## src/rtl/response_compactor.sv

```systemverilog
// Response compactor: folds a stream of 2-bit test responses into a 16-bit
// MISR signature (x^16+x^12+x^5+1) over a programmed number of patterns, then
// compares the final signature against a golden value.
//
// Handshake: a response {po2, po1} is transferred on a rising edge where
// resp_valid && resp_ready. resp_ready is high only while a run is active. The
// producer may raise resp_valid at any time and keep it high. Responses offered
// outside a run are dropped, not stalled.
module response_compactor #(
    parameter int SIG_W = 16,
    parameter int CNT_W = 12
) (
    input  logic             sys_clk,
    input  logic             rstb,
    input  logic             start,
    input  logic [CNT_W-1:0] num_patterns,
    input  logic [SIG_W-1:0] seed,
    input  logic [SIG_W-1:0] expected,
    input  logic             po1,
    input  logic             po2,
    input  logic             resp_valid,
    output logic             resp_ready,
    output logic             busy,
    output logic             done,
    output logic             pass,
    output logic [SIG_W-1:0] signature,
    output logic [CNT_W-1:0] count,
    output logic [1:0]       state_dbg
);

    typedef enum logic [1:0] {
        ST_IDLE = 2'd0,
        ST_RUN  = 2'd1,
        ST_DONE = 2'd2
    } state_t;

    state_t           state;
    logic [CNT_W-1:0] num_q;
    logic [SIG_W-1:0] expected_q;
    logic [SIG_W-1:0] misr_next;
    logic [CNT_W-1:0] count_inc;
    logic             fb;
    logic             accept;

    assign fb        = signature[SIG_W-1];
    assign count_inc = count + {{(CNT_W-1){1'b0}}, 1'b1};
    assign accept    = resp_valid && resp_ready;

    // Status outputs decode straight from the registered state, so they are glitch-free.
    assign resp_ready = (state == ST_RUN);
    assign busy       = (state != ST_IDLE);
    assign done       = (state == ST_DONE);
    assign state_dbg  = state;

    // MISR next-state: shift up by one, feed the top bit back into taps 0, 5 and 12, inject d into bits 0 and 1.
    always_comb begin
        misr_next     = {signature[SIG_W-2:0], 1'b0};
        misr_next[0]  = fb ^ po1;
        misr_next[1]  = signature[0] ^ po2;
        misr_next[5]  = signature[4] ^ fb;
        misr_next[12] = signature[11] ^ fb;
    end

    // Run controller: latches the run parameters, steps the MISR per accepted response and grades the result.
    always_ff @(posedge sys_clk or negedge rstb) begin
        if (!rstb) begin
            state      <= ST_IDLE;
            num_q      <= '0;
            expected_q <= '0;
            signature  <= '0;
            count      <= '0;
            pass       <= 1'b0;
        end else begin
            case (state)
                ST_IDLE: begin
                    if (start) begin
                        num_q      <= num_patterns;
                        expected_q <= expected;
                        signature  <= seed;
                        count      <= '0;
                        pass       <= 1'b0;
                        // An empty run has nothing to compact and grades the seed directly.
                        state      <= (num_patterns == '0) ? ST_DONE : ST_RUN;
                    end
                end
                ST_RUN: begin
                    if (accept) begin
                        signature <= misr_next;
                        count     <= count_inc;
                        if (count_inc == num_q) begin
                            state <= ST_DONE;
                        end
                    end
                end
                ST_DONE: begin
                    pass  <= (signature == expected_q);
                    state <= ST_IDLE;
                end
                default: begin
                    state <= ST_IDLE;
                end
            endcase
        end
    end

endmodule

```

## config.mk

```make
export PLATFORM = asap7
export DESIGN_NAME = response_compactor
export DESIGN_NICKNAME = d
export VERILOG_FILES = /design/src/rtl/response_compactor.sv
export SDC_FILE = /design/constraint.sdc
export NUM_CORES = 1
export LEC_CHECK = 0
export BUFFER_PORTS_ARGS = -buffer_cell BUFx4_ASAP7_75t_R
export CORE_ASPECT_RATIO = 1.5
export CORE_MARGIN = 1.2
export CORE_UTILIZATION = 45
export CORNER = TC
export DETAILED_ROUTE_END_ITERATION = 10
export PLACE_DENSITY = 0.69
export SYNTH_ARGS = -nofsm -noshare
export SYNTH_HDL_FRONTEND = slang
export SYNTH_SLANG_ARGS = --single-unit
```

## constraint.sdc

```tcl
# times in ps, capacitances in fF
create_clock -name sys_clk -period 846 [get_ports sys_clk]
set_input_delay 84.6 -clock sys_clk [delete_from_list [all_inputs] [get_ports sys_clk]]
set_output_delay 84.6 -clock sys_clk [all_outputs]
set_load 2 [all_outputs]
```

======== Word level (Yosys, flattened, before mapping) ========
Cells that the tools add are included.
storage, ports and cells
  register bits after elaboration ......... 59
  bits of input ports ..................... 50
  output and inout bits ................... 34
  word-level logic and storage cells ...... 41
cells by class
  add/subtract/negate cells ............... 1
  equality and inequality tests ........... 7
  muxes and demuxes ....................... 13
  bitwise operators ....................... 4
  reductions and logical operators ........ 10
operator list
  kind                                                                   count
  16-bit two-way mux                                                     2
  16-bit case mux with 2 select lines                                    1
  12-bit two-way mux                                                     2
  12-bit case mux with 2 select lines                                    1
  16-bit equality test                                                   1
  12-bit by 1-bit adder with 12-bit output, second input constant        1
  12-bit equality test                                                   1
  12-bit logical NOT                                                     1
  2-bit two-way mux                                                      4
  3-bit AND reduction                                                    2
  2-bit nonzero test                                                     3
  2-bit by 1-bit != test with 1-bit output, second input constant        2
  2-bit case mux with 2 select lines                                     1
  2-bit AND reduction                                                    2
  1-bit XOR                                                              4
  2-bit by 1-bit equality test with 1-bit output, second input constant  1
  2-bit equality test, second input constant                             1
  2-bit logical NOT                                                      1
  2-bit != test, second input constant                                   1
  1-bit case mux with 2 select lines                                     1
  1-bit logical AND                                                      1
  1-bit two-way mux                                                      1

======== Depth between registers and ports, before layout ========
Gate-level depths: netlist (run 1).
  word-level depth ........................ 5
  gate-level depth with buffers ........... 8
  gate-level depth less buffers ........... 6

======== Worst setup path before layout (run 1) ========
Ideal clock, no wire load.
  path kind ............................... register to register
  start point ............................. register count[1]
  end point ............................... register state[1], in the netlist state_dbg[1]
  setup time .............................. 27.1 ps
  data arrival time ....................... 314.2 ps
  data required time ...................... 818.9 ps
  setup slack ............................. 504.7 ps
  stages on the path, launching flop included .. 8
  path buffers ............................ 1
  clock period less this slack ............ 341.3 ps
  cells stage by stage .................... DFFASRHQNx1 -> BUFx6f -> OR4x1 -> OR4x1 -> XNOR2x1 -> OR5x1 -> OR5x1 -> AOI221x1
between the ends
  cells in the longest elaborated chain, start to end .. 4
ends and longest elaborated chain
  element                                             RTL line  RTL
  start, declared                                     27        output logic [CNT_W-1:0] count,
  start signal, assigned                              89        count <= count_inc;
  12-bit by 1-bit adder with 12-bit output            46        assign count_inc = count + {{(CNT_W-1){1'b0}}, 1'b1};
  12-bit equality test                                90        if (count_inc == num_q) begin
  2-bit by 1-bit != test with 1-bit output (no line)  n/a
  3-bit AND reduction (no line)                       n/a
  end signal, assigned                                83        state <= (num_patterns == '0) ? ST_DONE : ST_RUN;
  end, declared                                       37        state_t state;
Every way passes these cells.
A chain may end at the register's enable or synchronous reset.

======== Worst setup path in the final report (run 1) ========
  start point ............................. register state[0], in the netlist state_dbg[0]
  end point ............................... output port resp_ready
between the ends
  cells in the longest elaborated chain, start to end .. 1
ends and longest elaborated chain
  element                                         RTL line  RTL
  2-bit by 1-bit equality test with 1-bit output  50        assign resp_ready = (state == ST_RUN);
  end, declared                                   22        output logic resp_ready,
Every way passes these cells.

==> results of run 1 <==
cell families (layout without fill, tap and decap cells):
family          after synthesis  after routing  share of synthesized area [%]
xor+xnor                     31             31                           9.88
other cells                   1             59                         0.0866
buf+inv                      61            139                           6.64
compound gates              102            102                           21.8
simple gates                 94             94                           17.3
flops                        59             59                           44.3
placed cells by master, fill, tap and decap left out, types with 2 or more instances in the layout:
master        n
XNOR2x2      11
DFFASRHQNx1  59
XOR2x2       19
AOI21x1      16
AND4x1        4
NAND2x1      21
AND2x2        3
BUFx8         2
AO21x1       41
TIEHIx1      59
OR3x1         6
OAI22x1       4
OA21x2        8
BUFx4        92
OR5x1         7
INVx1        41
OR2x2         6
AND3x1        6
NOR2x1       31
AO32x1        6
NOR3x1        2
OAI21x1       3
OA211x2      19
OR4x1         8
sequential cells by signal (all words and copies together) (netlist names):
register and count:
state_dbg 2, expected_q 16, count 12, num_q 12
pass 1, signature 16
power breakdown:
group | leakage, nW | switching, mW | internal, mW
Sequential | 10.0 | 0.0481 | 0.128
Clock | 2.03 | 0.0290 | 0.0335
Combinational | 32.4 | 0.107 | 0.140
Total | 44.4 | 0.184 | 0.301
final cells by class:
cell class | instances | area, um^2 | share of cell area [%]
Inverter | 41 | 1.79 | 2.78
Clock inverter | 1 | 0.0875 | 0.136
Sequential cell | 59 | 22.4 | 34.7
Clock buffer | 13 | 1.55 | 2.40
Tap cell | 94 | 2.74 | 4.26
Multi-Input combinational cell | 227 | 24.7 | 38.4
Timing Repair Buffer | 84 | 8.56 | 13.3
Tie cell | 59 | 2.58 | 4.01
per-layer routing:
| layer | vias to the layer above | wire length, um | track usage [%] |
|---|---|---|---|
| M6 | 0 | 0 | 0 |
| M4 | 47 | 93 | 2.90 |
| M1 | 1394 | - | - |
| M7 | - | 0 | 0 |
| M2 | 2049 | 385 | 16.6 |
| M5 | 0 | 42 | 2.76 |
| M3 | 228 | 629 | 18.8 |
stage by stage:
step	util, %	instance area, um^2	worst slack, ps	instances
2_1_floorplan	-	53.0	505	406
3_3_place_gp	57.6	62.8	382	564
3_5_place_dp	57.6	62.8	379	564
4_1_cts	59.1	64.4	310	578
5_1_grt	59.1	64.4	284	578
6_report	59.1	64.4	312	578
critical path: cells and delay by family, from the launching register on:
family                 cells  cell delay, ps
buffers and inverters      3             174
AND/OR/NAND/NOR            1             115
flip-flops                 1              96
how the worst max path moves through the flow:
stage          slack (ps)  cells after the start            to         start
2_1_floorplan         505                      7  state_dbg[1]      count[1]
3_3_place_gp          382                      4    resp_ready  state_dbg[0]
3_5_place_dp          379                      4    resp_ready  state_dbg[0]
4_1_cts               310                      4    resp_ready  state_dbg[0]
5_1_grt               284                      4    resp_ready  state_dbg[0]
6_report              312                      4    resp_ready  state_dbg[0]
==> metrics.cfg, run 1 <==
[timing]
finClkSkew_ps=3.82
clock.fmax_mhz=1870
setup-tns-final_ps=0
slew_headroom_pct=21.9
worst_slew_pin_slew_ps=250
hold_slack_ps=40.4
period_share_pct=63.1
rsz0062_at_grt=no
finalSetupViolCount=0
drv_slew=0
hold_viol_final=0
period_needed_ps=534

[floorplanning]
start_util_pct=46.3
die_w_um=11.0
fp.dieH_um=15.4
core_area_um2=109
pin_count=84
rows=47
die_area_um2=170

[routing]
final_antenna_net_count=0
avgRoutedWirePerCell_um=1.99
avgViaCountPerCell=6.43
drt_first_pass_iters=2
drtIter0Drc=71
vias=3718
drc=0
routed_wl_um=1150

[yosys]
yosysWarnings=1
async_flop_share_pct=100
ys_seq_area_share_pct=44.3
ys_top_cells_by_area=DFFASRHQNx1 (44%), AO21x1 (7.1%), XOR2x2 (6.0%)
syn_inst=348
synth_ff_type=DFFASRHQNx1
netlist_area_um2=50.5
synthTopCellsByCount=DFFASRHQNx1 (59), AO21x1 (41), INVx1 (41), NOR2x1 (31), NAND2x1 (21)
synth_top_area_share_pct=44.3
avgSynthCellArea_um2=0.145
ys_types=31
ys_seq_elements=59
yosysMostFrequentCell=DFFASRHQNx1
synth_largest_area_cell=DFFASRHQNx1

[power]
power_uw=485
p_per_area_nw_per_um2=7540
vdd_ir_drop_max_mv=1.74
leakage_nw=44.4

[critical_path]
cp_slowest_cell=NAND2x1
crit_path_cell_trace=INVx1, NAND2x1, INVx1, BUFx4
path_max_fanout=29
endpoint_kind=primary output
crit_top_cell=INVx1
critPathArrivalTime_ps=449
r2r_start=state_dbg[0]
critical_path.max_stage_delay_ps=115
crit_required_ps=761
worstSetupPathType=reg -> out
reg2reg_to=count[10]
r2r_setup_slack_ps=389
r2r_cells=5
start_kind=flop

[hold_path]
hold_class=in -> async

[clock_network]
cts-hold-fix-buffers=0
cts_sinks=59
cts_buffers=9
path_clk_slew_ps=19
cts_tree=done
clk_latency_ps=61
cts_resized=0
clockBufferDepth=2
cts_root_buf=BUFx4
h-tree-depth=3
post-cts-setup-buffers=0

[finish]
num-fill-cells=620
synthToLayoutAreaGrowth_pct=27.5
drive_gt1_share_pct=34.5
nets=531
n_antenna_cell=0

[global_routing]
grt_max_degree=60
grt_overflow=0
track_usage_pct=8.49
grt_pass1_wl_um=1800
grt_pass1_vias=3580

[placed_design]
dp_hpwl_um=883
port-buffer-count=83
gp_congestion=0.579

[job]
maxCapViolations=0

[run_status]
status=completed

Note: power is estimated with default switching activity, not from simulation.
==> inputs of run 2 (changes only) <==
- PLACE_DENSITY: 0.69 -> 0.72
- clock period: 846 -> 440 ps (I/O delays scaled with it)
==> run 2 against run 1 <==
Against the previous run: sequential share of layout area decreased by 0.35 points; sequential power increased by 89%; first-iteration DRC count increased by 28%; via count decreased by 0.46%; wire length increased by 1.1%; cell count increased by 1.2%; core utilization increased by 0.60 points; sequential cell count unchanged; power increased by 96%; design area increased by 1.0%; largest power group unchanged.
==> metrics.cfg, run 2 (synthesis results as in run 1) <==
[finish]
num-fill-cells=620  ; unchanged
synthToLayoutAreaGrowth_pct=28.8
final_cell_count_no_fill=585  ; +1.2%
most-common-layout-cells=BUFx4 (92), DFFASRHQNx1 (59), TIEHIx1 (59), INVx1 (41), AO21x1 (41)
postLayoutCellArea_um2=65.1  ; +1.0%
largestRegisters=expected_q x16, signature x16
layout_commonest_cell=BUFx4
drive_gt1_share_pct=35.4  ; +0.93 points
n_antenna_cell=0  ; unchanged
nets=536  ; +0.94%
final_core_util_pct=59.7  ; +0.60 points

[global_routing]
track_usage_pct=8.54  ; +0.052 points
grt_overflow=0  ; unchanged
grt_pass1_vias=3677  ; +2.7%
grt_max_degree=60  ; unchanged
grt_pass1_wl_um=1820  ; +0.94%

[power]
leakage_nw=45.3  ; +2.1%
vdd_ir_drop_max_mv=3.67  ; +110%
p_per_area_nw_per_um2=14600  ; +94%
power_uw=952  ; +96%

[timing]
period_needed_ps=382
setup-tns-final_ps=0  ; unchanged
worst_slew_pin_slew_ps=201  ; -49.4 ps
rsz0062_at_grt=no
period_share_pct=86.8
drv_slew=0  ; unchanged
hold_slack_ps=3.22  ; -37.2 ps
finalWorstSetupSlack_ps=58.3  ; -254 ps
finClkSkew_ps=3.49  ; -0.325 ps
hold_viol_final=0  ; unchanged
clock.fmax_mhz=2620
finalSetupViolCount=0  ; unchanged
slew_headroom_pct=37.3  ; +15 points

[floorplanning]
pin_count=84  ; unchanged
fp.dieH_um=15.4  ; unchanged
core_area_um2=109  ; unchanged
start_util_pct=46.3  ; unchanged
die_area_um2=170  ; unchanged
die_w_um=11.0  ; unchanged
rows=47  ; unchanged

[routing]
final_antenna_net_count=0  ; unchanged
drtIter0Drc=91  ; +28%
routed_wl_um=1160  ; +1.1%
drc=0  ; unchanged
avgRoutedWirePerCell_um=1.99  ; about the same
vias=3701  ; -0.46%
drt_first_pass_iters=3  ; +1
avgViaCountPerCell=6.33  ; -1.6%

[clock_network]
post-cts-setup-buffers=0  ; unchanged
clk_latency_ps=60  ; about the same
h-tree-depth=3  ; unchanged
path_clk_slew_ps=21  ; +2 ps
cts_resized=0  ; unchanged
cts_sinks=59  ; unchanged
cts_root_buf=BUFx4
cts-hold-fix-buffers=0  ; unchanged
cts_tree=done
clockBufferDepth=2  ; unchanged
cts_buffers=9  ; unchanged

[critical_path]
endpoint_kind=primary output
critPathArrivalTime_ps=338  ; -111 ps
start_kind=flop
crit_required_ps=396  ; -365 ps
worstSetupPathType=reg -> out
path_max_fanout=29  ; unchanged

[placed_design]
port-buffer-count=83  ; unchanged
place_inst=569  ; +0.89%
dp_hpwl_um=892  ; +0.97%
dp_slack_ps=86.0  ; -293 ps
place_area_um2=63.2  ; +0.70%
gp_congestion=0.574  ; -0.71%

[hold_path]
hold_class=in -> async

[job]
maxCapViolations=0  ; unchanged

[run_status]
status=completed

## run 2: path summary, 6_finish.rpt
path	start	slack [ps]	cells past startpoint	to
worst max register to register	count[1]	82	6	state_dbg[1]
worst min register to register	signature[2]	62	1	signature[2]
min in group sys_clk	expected[3]	8	2	expected_q[3]
worst min-delay path	rstb	3	1	count[8]
max in group asynchronous	rstb	387	1	expected_q[5]
worst max-delay path	state_dbg[1]	58	4	resp_ready
## run 2: area by class of cell
type	count	area, um^2	share of cell area [%]
multi-input cells	227	24.7	38.0
flip-flops and latches	59	22.4	34.4
repair buffers	89	9.00	13.8
well taps	94	2.74	4.21
tie cells	59	2.58	3.97
inverters	41	1.79	2.76
clock buffers	14	1.68	2.58
clock inverters	2	0.175	0.269
## run 2: worst max-delay path: stages (launching register included)
cell and delay [ps]:
DFFASRHQNx1 91, NAND2x1 23, BUFx3 51, INVx1 57, BUFx4 49
## run 2: report_power, final
part	switching (mW)	internal, mW
clock	0.0596	0.0717
sequential	0.0871	0.246
combinational	0.215	0.273
total	0.362	0.590
## run 2: metal layers
metal | vias up | routed length, um | global-route usage [%]
M1 | 1407 | - | -
M2 | 2042 | 381 | 15.8
M3 | 202 | 621 | 18.9
M4 | 50 | 99 | 3.37
M5 | 0 | 61 | 3.42
M6 | 0 | 0 | 0
M7 | - | 0 | 0
==> inputs of run 3 (changes only) <==
- CORE_UTILIZATION: 45 -> 48
- PLACE_DENSITY: 0.72 -> 0.75
==> run 3 against run 2 <==
Against the previous run: non-clock buffer count grew 1; critical endpoint is now state_dbg[1]; combinational power is essentially flat; die area shrank 5.1%; design area grew 0.43%; hold slack gained 5.7 ps; critical path depth grew 2; core utilization grew 5.0 points; register-to-register slack is essentially flat; first-iteration DRC count grew 22%.
==> metrics.cfg, run 3 (synthesis results as in run 1) <==
[timing]
slew_headroom_pct=30.3  ; -7.0 points
finClkSkew_ps=4.07  ; +0.579 ps
drv_slew=0  ; unchanged
finalSetupViolCount=0  ; unchanged
rsz0062_at_grt=no
clock.fmax_mhz=2800  ; +7.0%
setup-tns-final_ps=0  ; unchanged
period_share_pct=81.0  ; -5.7 points
hold_viol_final=0  ; unchanged
worst_slew_pin_slew_ps=223  ; +22.5 ps
period_needed_ps=357  ; -25.1 ps

[clock_network]
cts_root_buf=BUFx4
cts_sinks=59  ; unchanged
cts_buffers=9  ; unchanged
cts_tree=done
clk_latency_ps=62  ; about the same
cts-hold-fix-buffers=0  ; unchanged
h-tree-depth=3  ; unchanged
cts_resized=0  ; unchanged
path_clk_slew_ps=21  ; about the same
clockBufferDepth=2  ; unchanged
post-cts-setup-buffers=0  ; unchanged

[placed_design]
gp_congestion=0.585  ; +1.8%
dp_hpwl_um=874  ; -2.0%
place_area_um2=63.1  ; -0.18%
port-buffer-count=83  ; unchanged

[finish]
num-fill-cells=542  ; -13%
final_core_util_pct=64.7  ; +5.0 points
postLayoutCellArea_um2=65.3  ; +0.43%
seq_area_um2=22.4  ; unchanged
synthToLayoutAreaGrowth_pct=29.4
layout_commonest_cell=BUFx4
drive_gt1_share_pct=35.6  ; +0.13 points
multi_input_area_um2=24.7  ; unchanged
most-common-layout-cells=BUFx4 (92), DFFASRHQNx1 (59), TIEHIx1 (59), INVx1 (41), AO21x1 (41)
largestRegisters=expected_q x16, signature x16
nets=537  ; +0.19%
n_antenna_cell=0  ; unchanged

[floorplanning]
die_area_um2=161  ; -5.1%
start_util_pct=50.0  ; +3.6 points
core_area_um2=101  ; -7.3%
die_w_um=10.8  ; -2.5%
pin_count=84  ; unchanged
fp.dieH_um=15.0  ; -2.7%
rows=45  ; -4.3%

[global_routing]
grt_overflow=0  ; unchanged
grt_max_degree=60  ; unchanged
grt_pass1_vias=3595  ; -2.2%
grt_pass1_wl_um=1770  ; -2.7%
track_usage_pct=8.84  ; +0.30 points

[hold_path]
hp-start=num_patterns[10]
hold_depth=2
hold_class=in -> reg

[routing]
drtIter0Drc=111  ; +22%
avgViaCountPerCell=6.38  ; +0.79%
drc=0  ; unchanged
final_antenna_net_count=0  ; unchanged
routed_wl_um=1140  ; -2.5%
vias=3711  ; +0.27%
avgRoutedWirePerCell_um=1.95  ; -2.0%
drt_first_pass_iters=4  ; +1

[critical_path]
critical_path.max_stage_delay_ps=84  ; -7 ps
r2r_start=count[1]
timing.critical_path.to=state_dbg[1]
path_max_fanout=8  ; -72%
reg2reg_to=state_dbg[1]
crit_path_cell_trace=OR4x1, OR4x1, XNOR2x1, OR5x1, OR5x1, AOI221x1
crit_required_ps=482  ; +86 ps
r2r_cells=6  ; unchanged
worstSetupPathType=reg -> reg
cp_slowest_cell=DFFASRHQNx1
start_kind=flop
crit_start=count[1]
critPathArrivalTime_ps=399  ; +61 ps
r2r_setup_slack_ps=83  ; about the same
endpoint_kind=flop

[power]
leakage_nw=46.0  ; +1.4%
vdd_ir_drop_max_mv=4.56  ; +24%
p_per_area_nw_per_um2=14800  ; +1.2%

[job]
maxCapViolations=0  ; unchanged

[run_status]
status=completed

[run 3: layer usage]
layer | up-vias | track usage [%] | part of all wire, % | wire, um
M4 | 49 | 2.58 | 9.4 | 107
M3 | 248 | 18.9 | 54 | 609
M5 | 0 | 4.43 | 5.1 | 58
M2 | 2005 | 17.0 | 32 | 360
M7 | - | 0 | 0 | 0
M1 | 1409 | - | - | -
M6 | 0 | 0 | 0 | 0
[run 3: report_power, final]
| part | total [mW] | switching, mW | internal (mW) |
|---|---|---|---|
| Combinational | 0.488 | 0.215 | 0.273 |
| Sequential | 0.332 | 0.0856 | 0.246 |
| Clock | 0.149 | 0.0584 | 0.0905 |
| Total | 0.968 | 0.359 | 0.609 |
[run 3: worst max-delay path, delay by kind of cell (launching register included)]
family	cells	cell delay, ps
AO/OA/AOI/OAI	1	17
XOR/XNOR	1	26
AND/OR/NAND/NOR	4	210
flip-flops	1	84
[run 3: through the flow]
step	total power [mW]	hold WS [ps]	std cells	setup slack (ps)
6_report	0.968	8.90	582	83.4
5_1_grt	1.00	3.99	582	76.1
4_1_cts	0.971	6.71	581	85.3
3_5_place_dp	0.822	61.7	565	86.2
3_3_place_gp	0.817	61.6	565	88.3
2_1_floorplan	0.707	22.8	406	98.7
[run 3: worst min-delay path by stage]
stage                                end  slack [ps]
after floorplan                 count[0]          23
after global placement      signature[3]          62
after detailed placement    signature[3]          62
after CTS                 expected_q[12]           7
after global routing      expected_q[12]           4
final                          num_q[10]           9
[run 3: area by class of cell]
type,instances,area share (%)
Tap cell,90,4.02
Inverter,41,2.74
Clock buffer,15,3.19
Timing Repair Buffer,90,13.9
Multi-Input combinational cell,227,37.8
Clock inverter,1,0.134
Sequential cell,59,34.2
Tie cell,59,3.95
